$ cat config.mk
export PLATFORM = ihp-sg13g2
export DESIGN_NAME = atomic_count_reader_flat
export DESIGN_NICKNAME = d
export VERILOG_FILES = /design/src/rtl/atomic_count_reader_if.sv /design/src/rtl/atomic_count_reader.sv /design/src/flat_wrapper.sv
export SDC_FILE = /design/constraint.sdc
export NUM_CORES = 1
export LEC_CHECK = 0
export BUFFER_PORTS_ARGS = -buffer_cell sg13g2_buf_4
export CAP_MARGIN = 20
export CORE_ASPECT_RATIO = 1.25
export CORE_UTILIZATION = 45
export DETAILED_ROUTE_END_ITERATION = 7
export PLACE_DENSITY = 0.7
export SLEW_MARGIN = 40
export SYNTH_ARGS = -nofsm -noshare
export SYNTH_HDL_FRONTEND = slang
export SYNTH_SLANG_ARGS = --single-unit
$ cat constraint.sdc
create_clock -name clk -period 1.4 [get_ports clk]
set_clock_uncertainty 0.2 [all_clocks]
set_input_delay 0.14 -clock clk [delete_from_list [all_inputs] [get_ports clk]]
set_output_delay 0.14 -clock clk [all_outputs]
set_load 0.005 [all_outputs]
$ cat src/rtl/atomic_count_reader_if.sv
`default_nettype none
// ============================================================================
//  Module      : atomic_count_reader_if
//  Description : Snapshot consumer handshake plus atomic-counter read bus.
//                slave  = the reader block, master = its environment.
//  Revision    : 1.0 - initial release
// ============================================================================
interface atomic_count_reader_if;
    logic        rd_start;
    logic        rd_busy;
    logic        rd_valid;
    logic        rd_ready;
    logic [63:0] rd_data;
    logic        rd_err;
    logic        rd_wrap;
    logic        req;
    logic        atomic;
    logic        ack;
    logic [31:0] count;

    modport slave (
        input  rd_start, rd_ready, ack, count,
        output rd_busy, rd_valid, rd_data, rd_err, rd_wrap, req, atomic
    );

    modport master (
        output rd_start, rd_ready, ack, count,
        input  rd_busy, rd_valid, rd_data, rd_err, rd_wrap, req, atomic
    );
endinterface
`default_nettype wire

$ cat src/rtl/atomic_count_reader.sv
`default_nettype none
// ============================================================================
//  Module      : atomic_count_reader
//  Description : Reads a 64-bit counter as two 32-bit halves. The low-half
//                read freezes the high half, so {hi, lo} is coherent. Flags
//                timeouts and snapshots that went backwards (wrap).
//  Revision    : 1.0 - initial release
// ============================================================================
module atomic_count_reader #(
    parameter int TIMEOUT = 15
) (
    input  logic                  clk,
    input  logic                  reset,
    atomic_count_reader_if.slave  bus
);

    typedef enum logic [2:0] {
        IDLE    = 3'd0,
        LO_REQ  = 3'd1,
        LO_WAIT = 3'd2,
        HI_REQ  = 3'd3,
        HI_WAIT = 3'd4,
        HOLD    = 3'd5
    } state_t;

    // Last waiting cycle index: ack here still succeeds, silence here times out.
    localparam logic [7:0] WAIT_LAST = 8'(TIMEOUT - 1);

    state_t      state;
    state_t      state_nxt;
    logic [31:0] lo;
    logic [31:0] hi;
    logic [63:0] prev;
    logic        prev_valid;
    logic [7:0]  wait_cnt;
    logic        err;

    logic        waiting;
    logic        timeout_hit;
    logic [63:0] snap;
    logic        req_c;
    logic        atomic_c;

    assign waiting     = (state == LO_WAIT) || (state == HI_WAIT);
    assign timeout_hit = (wait_cnt == WAIT_LAST);
    assign snap        = {hi, lo};

    // State register.
    always_ff @(posedge clk) begin
        if (!reset) begin
            state <= IDLE;
        end else begin
            state <= state_nxt;
        end
    end

    // Next-state and request decode; ack only matters in the two wait states.
    always_comb begin
        state_nxt = state;
        req_c     = 1'b0;
        atomic_c  = 1'b0;
        case (state)
            IDLE: begin
                if (bus.rd_start) state_nxt = LO_REQ;
            end
            LO_REQ: begin
                req_c     = 1'b1;
                atomic_c  = 1'b1;
                state_nxt = LO_WAIT;
            end
            LO_WAIT: begin
                if (bus.ack)          state_nxt = HI_REQ;
                else if (timeout_hit) state_nxt = HOLD;
            end
            HI_REQ: begin
                req_c     = 1'b1;
                state_nxt = HI_WAIT;
            end
            HI_WAIT: begin
                if (bus.ack || timeout_hit) state_nxt = HOLD;
            end
            HOLD: begin
                if (bus.rd_ready) state_nxt = IDLE;
            end
            default: state_nxt = IDLE;
        endcase
    end

    // Capture halves, run the wait counter, track error and previous good snapshot.
    always_ff @(posedge clk) begin
        if (!reset) begin
            lo         <= 32'd0;
            hi         <= 32'd0;
            prev       <= 64'd0;
            prev_valid <= 1'b0;
            wait_cnt   <= 8'd0;
            err        <= 1'b0;
        end else begin
            // Held at zero outside the wait states, so each wait starts from 0.
            if (waiting && !bus.ack) wait_cnt <= wait_cnt + 8'd1;
            else                     wait_cnt <= 8'd0;

            if (state == LO_REQ) err <= 1'b0;
            if (waiting && !bus.ack && timeout_hit) err <= 1'b1;

            if (state == LO_WAIT && bus.ack) lo <= bus.count;
            if (state == HI_WAIT && bus.ack) hi <= bus.count;

            // Only good snapshots become the reference for wrap detection.
            if (state == HOLD && bus.rd_ready && !err) begin
                prev       <= snap;
                prev_valid <= 1'b1;
            end
        end
    end

    assign bus.req      = req_c;
    assign bus.atomic   = atomic_c;
    assign bus.rd_busy  = (state != IDLE);
    assign bus.rd_valid = (state == HOLD);
    assign bus.rd_err   = (state == HOLD) && err;
    assign bus.rd_data  = (state == HOLD && !err) ? snap : 64'd0;
    assign bus.rd_wrap  = (state == HOLD) && !err && prev_valid && (snap < prev);

endmodule
`default_nettype wire

$ cat src/flat_wrapper.sv
// flat-port wrapper written by rule: the top's interface ports become plain ports
module atomic_count_reader_flat 
#(
    parameter int TIMEOUT = 15
)
  (clk, reset, bus_rd_start, bus_rd_ready, bus_ack, bus_count, bus_rd_busy, bus_rd_valid, bus_rd_data, bus_rd_err, bus_rd_wrap, bus_req, bus_atomic);
  atomic_count_reader_if bus_i ();
  input  logic clk;
  input  logic reset;
  input wire logic [$bits(bus_i.rd_start)-1:0] bus_rd_start;
  input wire logic [$bits(bus_i.rd_ready)-1:0] bus_rd_ready;
  input wire logic [$bits(bus_i.ack)-1:0] bus_ack;
  input wire logic [$bits(bus_i.count)-1:0] bus_count;
  output wire logic [$bits(bus_i.rd_busy)-1:0] bus_rd_busy;
  output wire logic [$bits(bus_i.rd_valid)-1:0] bus_rd_valid;
  output wire logic [$bits(bus_i.rd_data)-1:0] bus_rd_data;
  output wire logic [$bits(bus_i.rd_err)-1:0] bus_rd_err;
  output wire logic [$bits(bus_i.rd_wrap)-1:0] bus_rd_wrap;
  output wire logic [$bits(bus_i.req)-1:0] bus_req;
  output wire logic [$bits(bus_i.atomic)-1:0] bus_atomic;
  assign bus_i.rd_start = bus_rd_start;
  assign bus_i.rd_ready = bus_rd_ready;
  assign bus_i.ack = bus_ack;
  assign bus_i.count = bus_count;
  assign bus_rd_busy = bus_i.rd_busy;
  assign bus_rd_valid = bus_i.rd_valid;
  assign bus_rd_data = bus_i.rd_data;
  assign bus_rd_err = bus_i.rd_err;
  assign bus_rd_wrap = bus_i.rd_wrap;
  assign bus_req = bus_i.req;
  assign bus_atomic = bus_i.atomic;
  atomic_count_reader #(.TIMEOUT(TIMEOUT)) u_core (.clk(clk), .reset(reset), .bus(bus_i));
endmodule
==> impl_metrics.py, run 1 <==
metrics = {
    "logic_synthesis": {
        "ys_ff_latch": 141,
        "synth_top_area_share_pct": 47.2,
        "ys.flop_type": "dfrbpq_1",
        "syn_avg_cell_area_um2": 15.1,
        "yosysSeqAreaShare_pct": 47.2,
        "syn-cell-area_mm2": 0.0146,
        "ys_top_cells_by_area": "dfrbpq_1, nand2b_1, a21oi_1",
        "yosys.area.top_type": "dfrbpq_1",
        "syn_inst": 972,
        "synth.distinct_cells": 34,
        "yosys_warnings": 1,
    },
    "drt": {
        "wl_per_cell_um": 22.5,
        "avgViaCountPerCell": 5.28,
        "initialDrtViolationCount": 519,
        "detail-route-antenna-nets": 0,
        "route.detailed.drc": 0,
        "drtPass1Iterations": 5,
        "routed_wl_um": 34700,
        "vias": 8130,
    },
    "global_route": {
        "grt-ovfl-total": 0,
        "antenna_found_initial": 0,
        "grt_pass1_wl_um": 53900,
        "grt_usage_pct": 9.99,
        "grt_max_degree": 17,
        "grt_pass1_vias": 8320,
    },
    "timing": {
        "fin_crit_sh_pct": 148,
        "finalHoldViolations": 0,
        "fmax_ghz": 0.482,
        "tightest_slew_ns": 0.225,
        "fin_crit_ns": 2.07,
        "worst_slack_ns": -0.674,
        "drv_slew": 0,
        "fin_setup_tns_ns": -43.25,
        "drv_fanout": 1,
        "rsz0062_at_grt": "true",
        "relSlewSlack_pct": 91.0,
        "timing.hold.ws_ns": 0.0998,
        "setup-violations-final": 130,
    },
    "clock_tree": {
        "cts.path.max_buffers": 3,
        "clock_latency_ns": 0.37,
        "cts_made_buffers": 49,
        "cts_tree": "done",
        "clkSinkCount": 141,
        "cts.htree.levels": 5,
        "cts_root_buffer": "buf_8",
        "clkTransAtPathRegs_ns": 0.03,
    },
    "floorplanning": {
        "die_x_um": 196,
        "coreArea_mm2": 0.0316,
        "tapCellCount": 0,
        "io_pins": 107,
        "rows": 52,
        "die_h_um": 237,
        "die_area_mm2": 0.0465,
        "initial_utilization_pct": 46.3,
    },
    "layout": {
        "drive_gt1_share_pct": 24.0,
        "mostFrequentLayoutCell": "buf_1",
        "nets": 1567,
        "n_antenna_cell": 0,
        "final_cell_mix": "buf_1, nand2b_1, tiehi, dfrbpq_1, buf_4",
        "synthToLayoutAreaGrowth_pct": 55.8,
        "nFillCells": 1395,
    },
    "setup_path": {
        "worstPathMaxFanout": 4,
        "crit_required_ns": 1.06,
        "worstPathArrival_ns": 1.73,
        "cp-start-kind": "register",
        "crit_type": "reg -> out",
        "cp-end-kind": "output pin",
    },
    "place": {
        "gp_congestion": 0.502,
        "numPortBuffers": 106,
        "place_worst_setup_slack_ns": -0.317,
        "place.detailed.hpwl_um": 24900,
    },
    "power_and_ir_drop": {
        "power.total_w": 0.0110,
        "leakage_nw": 762,
        "p_per_area_mw_per_mm2": 483,
        "ir_worst_vdd_mv": 7.06,
    },
    "flow_run": {
        "drv_cap": 0,
    },
    "outcome": {
        "outcome": "complete, but fails checks",
        "violations": "max-fanout violations, negative setup slack",
    },
    "hold_path": {
        "hp-class": "reg -> reg",
    },
}
## metrics by stage
step	utilization, %	cells	area, um^2
global placement	59.2	1423	18700
floorplan	-	1112	15700
detailed placement	59.3	1426	18700
CTS	70.7	1535	22400
finish	72.2	1541	22800
global route	72.2	1541	22800
## cell usage after synthesis, types with 2 or more instances
cell type  number
a22oi_1         3
inv_1          22
nand2_1       142
dfrbpq_1      141
and3_1          2
nand3_1         7
or4_1           2
buf_2          21
xnor2_1        11
and4_1          2
and2_1         71
a21o_1          2
nor3_1          7
nand3b_1        6
nor4_2          4
nor4_1         11
nor2b_1        42
buf_1          28
nand4_1        17
nand2b_1      185
a21oi_1       145
a221oi_1        7
o21ai_1        31
nor2b_2         5
xor2_1         16
nor2_1         21
buf_8          14
## metal layers
layer   share of wire, %  routed length, um  track usage (%)
Metal2                56              19600             26.6
Metal3                39              13500             14.3
Metal4               4.5               1570            0.621
Metal5              0.21                 74                0
## layout make-up
cell class | instances | area [um^2] | share of cell area [%]
Timing Repair Buffer | 432 | 5840 | 25.6
Tie cell | 141 | 1020 | 4.48
Multi-Input combinational cell | 743 | 7360 | 32.2
Clock inverter | 13 | 70.8 | 0.310
Inverter | 22 | 120 | 0.525
Sequential cell | 141 | 6910 | 30.3
Clock buffer | 49 | 1500 | 6.59
## state kept, by name, indices dropped and copies added (netlist names)
register	count
u_core.hi	32
u_core.prev_valid	1
u_core.prev	64
u_core.state	3
u_core.lo	32
u_core.wait_cnt	8
u_core.err	1
## where the power goes
group	switching, W	internal (W)
logic	0.000309	0.000300
clock network	0.00148	0.00341
registers	0.0000204	0.00552
## final timing paths
kind	from	end	slack (ns)	cells past startpoint
setup reg to reg	u_core.state[0]	u_core.prev[45]	-0.30	13
hold reg to reg	u_core.prev[24]	u_core.prev[24]	0.1	2
hold / removal	u_core.prev[24]	u_core.prev[24]	0.1	2
setup / recovery	u_core.hi[5]	bus_rd_wrap	-0.67	11
## repair_timing
item | 4_1_cts | 5_1_grt
endpoints found under the setup margin | 130 | 173
endpoints found under the hold margin | 80 | 0
gates resized for setup | 162 | 73
setup buffers | 11 | 10
pin swaps | 59 | 19
hold buffers | 36 | 0
## worst max-delay path, cell delays in order, from the launching register on
cell and delay (ns):
dfrbpq_1 0.17, buf_2 0.09, nand2b_1 0.10, nand4_1 0.17, nor3_1 0.14, nand3b_1 0.18
nor3_2 0.13, buf_1 0.11, o21ai_1 0.07, nand4_1 0.07, nand2_1 0.06, buf_4 0.08
## kinds of logic (layout without fill, tap and decap cells)
kind of cell | count (synthesis) | after routing | synth area share, %
AND/OR/NAND/NOR | 527 | 527 | 31.8
AO/OA/AOI/OAI | 188 | 188 | 12.0
flip-flops | 141 | 141 | 47.2
buffers and inverters | 87 | 516 | 6.17
XOR/XNOR | 27 | 27 | 2.68
other | 1 | 141 | 0.0495
multiplexers | 1 | 1 | 0.124
Note: power is estimated with default switching activity, not from simulation.
==> inputs of run 2 (changes only) <==
- BUFFER_PORTS_ARGS: -buffer_cell sg13g2_buf_4 -> -buffer_cell sg13g2_buf_2
==> run 2 against run 1 <==
  * The run still ends with max-fanout violations, negative setup slack unresolved
  * Wire length is 5.5% higher
  * Non-clock buffer count rose by 10
  * Sequential power about the same
  * Highest routed layer unchanged
==> impl_metrics.py, run 2 (synthesis gave the netlist of run 1 again) <==
metrics = {
    "layout": {
        "final_cell_mix": "buf_1, nand2b_1, tiehi, dfrbpq_1, buf_2",
        "multi_input_area_mm2": 0.00736,
        "largest_reg_flops": 64,
        "reg.largest.list": "u_core.prev: 64 flops, u_core.hi: 32 flops, u_core.lo: 32 flops",
        "layout.cells.non_filler": 1551,
        "drive_gt1_share_pct": 25.3,
        "final_util_pct": 72.2,
        "mostFrequentLayoutCell": "buf_1",
        "seq_area_mm2": 0.00692,
        "largest_register": "u_core.prev",
        "nets": 1577,
        "synthToLayoutAreaGrowth_pct": 55.7,
        "final_cell_area_mm2": 0.0228,
        "nFillCells": 1392,
        "n_antenna_cell": 0,
    },
    "floorplanning": {
        "die_h_um": 237,
        "rows": 52,
        "die_x_um": 196,
        "die_area_mm2": 0.0465,
        "initial_utilization_pct": 46.3,
        "tapCellCount": 0,
        "coreArea_mm2": 0.0316,
        "io_pins": 107,
    },
    "power_and_ir_drop": {
        "power.total_w": 0.0111,
        "ir_worst_vdd_mv": 16.6,
        "p_per_area_mw_per_mm2": 486,
        "leakage_nw": 768,
    },
    "timing": {
        "finalHoldViolations": 0,
        "drv_slew": 0,
        "fin_crit_sh_pct": 150,
        "relSlewSlack_pct": 90.9,
        "timing.hold.ws_ns": 0.112,
        "fmax_ghz": 0.477,
        "fin_crit_ns": 2.10,
        "drv_fanout": 1,
        "rsz0062_at_grt": "true",
        "setup-violations-final": 130,
        "tightest_slew_ns": 0.227,
        "worst_slack_ns": -0.697,
    },
    "drt": {
        "drtPass1Iterations": 5,
        "wl_per_cell_um": 23.6,
        "route.detailed.drc": 0,
        "detail-route-antenna-nets": 0,
        "vias": 8391,
        "avgViaCountPerCell": 5.41,
        "initialDrtViolationCount": 522,
        "routed_wl_um": 36700,
    },
    "global_route": {
        "grt_pass1_vias": 8258,
        "grt_pass1_wl_um": 54100,
        "grt_max_degree": 17,
        "grt-ovfl-total": 0,
        "grt_usage_pct": 10.0,
        "antenna_found_initial": 0,
    },
    "place": {
        "place.detailed.hpwl_um": 24900,
        "post_dp_cell_area_mm2": 0.0184,
        "numPortBuffers": 106,
        "gp_congestion": 0.502,
        "dp.cells": 1433,
    },
    "clock_tree": {
        "cts.htree.levels": 5,
        "cts_root_buffer": "buf_8",
        "clkSinkCount": 141,
        "clock_latency_ns": 0.37,
        "cts.path.max_buffers": 3,
        "cts_tree": "done",
        "cts_made_buffers": 49,
        "clkTransAtPathRegs_ns": 0.03,
    },
    "setup_path": {
        "reg2regPathDepth": 12,
        "cp-end-kind": "output pin",
        "worstPathMaxFanout": 5,
        "cp-start-kind": "register",
        "crit_required_ns": 1.06,
        "worstPathArrival_ns": 1.76,
        "crit_type": "reg -> out",
    },
    "hold_path": {
        "hold_depth": 2,
        "hp-class": "reg -> reg",
    },
    "flow_run": {
        "drv_cap": 0,
    },
    "outcome": {
        "outcome": "complete, but fails checks",
        "violations": "max-fanout violations, negative setup slack",
    },
}
run 2: cell types whose count changed in the layout (fill, tap and decap cells not counted), sizes merged:
cell	delta
buf	+10
run 2: layout make-up:
cell class                      instances  share of cell area (%)
Clock buffer                           49                    6.59
Clock inverter                         13                   0.310
Inverter                               22                   0.525
Multi-Input combinational cell        743                    32.3
Sequential cell                       141                    30.3
Tie cell                              141                    4.49
Timing Repair Buffer                  442                    25.5
run 2: metrics by stage:
stage | setup WS [ns] | setup TNS (ns)
finish | -0.697 | -46.66
global route | -0.843 | -59.12
CTS | -0.652 | -34.75
detailed placement | -0.541 | -17.23
global placement | -0.242 | -12.28
floorplan | 0.00802 | 0
run 2: path summary, 6_finish.rpt:
kind / slack [ns] / startpoint / to
setup / recovery: -0.70 / u_core.lo[5] / bus_rd_wrap
setup reg to reg: -0.39 / u_core.state[0] / u_core.prev[58]
hold reg to reg: 0.11 / u_core.prev[14] / u_core.prev[14]
hold / removal: 0.11 / u_core.prev[14] / u_core.prev[14]
run 2: critical path, cell delays in order, from the launching register on:
cell and delay [ns]:
dfrbpq_1 0.18, nor2b_2 0.16, nor2_1 0.09, a221oi_1 0.21, nand4_1 0.16, nand4_1 0.11
buf_4 0.11, nand4_1 0.13, nand4_1 0.08, nand2_1 0.07, buf_2 0.09
run 2: power by group:
group	total (W)	switching [W]	internal, W
sequential	0.00554	0.0000210	0.00552
clock	0.00492	0.00151	0.00341
combinational	0.000621	0.000317	0.000304
total	0.0111	0.00185	0.00923
run 2: routing by layer:
layer / wire [um] / share of wire, % / global-route usage (%) / vias up
Metal1: - / - / - / 4318
Metal2: 20600 / 56 / 26.9 / 3767
Metal5: 19 / 0.052 / 0 / -
Metal4: 1890 / 5.2 / 0.136 / 3
Metal3: 14100 / 38 / 14.5 / 303
run 2: what timing repair did:
| item | 4_1_cts | 5_1_grt |
|---|---|---|
| setup endpoints to repair | 161 | 188 |
| hold endpoints to repair | 78 | 0 |
| gates resized for setup | 166 | 98 |
| pin swaps | 55 | 32 |
| setup buffers | 16 | 23 |
| hold buffers | 36 | 0 |
==> inputs of run 3 (changes only) <==
- BUFFER_PORTS_ARGS: -buffer_cell sg13g2_buf_2 -> unset
- CAP_MARGIN: 20 -> unset
- DONT_BUFFER_PORTS: unset -> 1
- PLACE_DENSITY: 0.7 -> 0.66
==> run 3 against run 2 <==
  * The run still ends with max-fanout violations, negative setup slack unresolved
  * Critical path depth is the same
  * Via count shrank 7.9%
  * Sequential share of layout area grew 1.5 points
  * Die area is the same
  * Global-route usage shrank 0.36 points
  * Cell area shrank 4.8%
==> impl_metrics.py, run 3 (synthesis gave the netlist of run 1 again) <==
metrics = {
    "setup_path": {
        "cp-end-kind": "output pin",
        "cp_slowest_cell": "dfrbpq_2",
        "crit_type": "reg -> out",
        "cp-start-kind": "register",
        "crit_required_ns": 1.06,
        "worstPathMaxFanout": 2,
        "crit_chain": "xnor2_1 > nand4_1 > nor4_2 > nand4_1 > buf_2 > nor3_2 > buf_1 > o21ai_1 > nand4_1 > nand2_2",
        "reg2regPathDepth": 10,
        "cp_common_cell": "nand4_1",
        "slowest_delay_ns": 0.18,
        "crit_family": "simple AND/OR/NAND/NOR gates",
        "crit_cells": 10,
        "worstPathArrival_ns": 1.63,
        "cp_num_buf_inv": 2,
    },
    "timing": {
        "relSlewSlack_pct": 90.1,
        "rsz0062_at_grt": "true",
        "setup-violations-final": 128,
        "finalHoldViolations": 0,
        "fin_crit_sh_pct": 141,
        "timing.hold.ws_ns": 0.0792,
        "worst_slack_ns": -0.574,
        "drv_fanout": 1,
        "fin_setup_tns_ns": -28.26,
        "tightest_slew_ns": 0.249,
        "drv_slew": 0,
        "fmax_ghz": 0.506,
        "fin_crit_ns": 1.97,
    },
    "clock_tree": {
        "cts_tree": "done",
        "cts_made_buffers": 49,
        "cts.path.max_buffers": 3,
        "clkTransAtPathRegs_ns": 0.03,
        "clkSinkCount": 141,
        "cts_root_buffer": "buf_8",
        "clock_latency_ns": 0.37,
        "cts.htree.levels": 5,
    },
    "global_route": {
        "grt_usage_pct": 9.64,
        "grt_max_degree": 17,
        "antenna_found_initial": 0,
        "grt_pass1_wl_um": 51800,
        "grt-ovfl-total": 0,
        "grt_pass1_vias": 7803,
    },
    "drt": {
        "route.detailed.drc": 0,
        "initialDrtViolationCount": 356,
        "detail-route-antenna-nets": 0,
        "routed_wl_um": 34300,
        "vias": 7728,
        "wl_per_cell_um": 23.9,
        "drtPass1Iterations": 5,
        "avgViaCountPerCell": 5.39,
    },
    "outcome": {
        "outcome": "complete, but fails checks",
        "violations": "max-fanout violations, negative setup slack",
    },
    "place": {
        "gp_congestion": 0.487,
        "place.detailed.hpwl_um": 24400,
        "numPortBuffers": 0,
    },
    "hold_path": {
        "hp-class": "in -> reg",
        "hold_depth": 3,
    },
    "power_and_ir_drop": {
        "p_per_area_mw_per_mm2": 508,
        "ir_worst_vdd_mv": 8.74,
        "leakage_nw": 807,
    },
    "floorplanning": {
        "die_h_um": 237,
        "coreArea_mm2": 0.0316,
        "initial_utilization_pct": 46.3,
        "tapCellCount": 0,
        "die_area_mm2": 0.0465,
        "io_pins": 107,
        "die_x_um": 196,
        "rows": 52,
    },
    "layout": {
        "final_cell_mix": "buf_1, nand2b_1, tiehi, dfrbpq_1, a21oi_1",
        "n_antenna_cell": 0,
        "reg.largest.list": "u_core.prev: 64 flops, u_core.hi: 32 flops, u_core.lo: 32 flops",
        "nFillCells": 1482,
        "mostFrequentLayoutCell": "buf_1",
        "synthToLayoutAreaGrowth_pct": 48.3,
        "largest_reg_flops": 64,
        "drive_gt1_share_pct": 20.8,
        "largest_register": "u_core.prev",
        "nets": 1461,
    },
    "flow_run": {
        "drv_cap": 0,
    },
}
-- run 3: layout make-up --
cell class / instances / area [um^2] / area share [%]
clock inverters: 13 / 70.8 / 0.326
repair buffers: 326 / 4640 / 21.4
multi-input cells: 743 / 7440 / 34.2
tie cells: 141 / 1020 / 4.71
flip-flops and latches: 141 / 6910 / 31.8
inverters: 22 / 132 / 0.610
clock buffers: 49 / 1500 / 6.92
-- run 3: where the power goes --
group / switching, W / internal, W / total (W)
combinational: 0.000303 / 0.000266 / 0.000569
clock: 0.00152 / 0.00341 / 0.00493
sequential: 0.0000218 / 0.00552 / 0.00554
-- run 3: through the flow --
step	worst slack (ns)	util, %	cell area [um^2]	power (W)	std cells
3_5_place_dp	-0.249	54.3	17200	0.00598	1310
6_report	-0.574	68.7	21700	0.0110	1435
2_1_floorplan	0.00802	-	15700	0.00585	1112
4_1_cts	-0.582	65.6	20700	0.0110	1425
5_1_grt	-0.773	68.7	21700	0.0113	1435
3_3_place_gp	-0.198	54.3	17200	0.00598	1309
-- run 3: repair_timing --
action | in CTS | in global routing
resized for setup | 155 | 141
setup endpoints to repair | 177 | 171
setup buffers | 17 | 15
hold buffers | 36 | 0
endpoints found under the hold margin | 94 | 0
pin swaps | 57 | 34
-- run 3: path summary, 6_finish.rpt --
check | startpoint | endpoint | slack (ns)
worst min register to register | u_core.prev[13] | u_core.prev[13] | 0.11
worst max register to register | u_core.state[0] | u_core.prev[37] | -0.18
worst min-delay path | bus_count[30] | u_core.hi[30] | 0.08
worst max-delay path | u_core.prev[38] | bus_rd_wrap | -0.57
-- run 3: layer usage --
layer | GRT usage [%] | wire length (um)
Metal2 | 25.1 | 19400
Metal3 | 14.3 | 13800
Metal4 | 0.573 | 1140
Metal5 | 0 | 0
-- run 3: worst min-delay path: cells and delay by family --
kind                   cells  cell delay (ns)
buffers and inverters      1             0.37
AND/OR/NAND/NOR            1             0.05
AO/OA/AOI/OAI              1             0.05
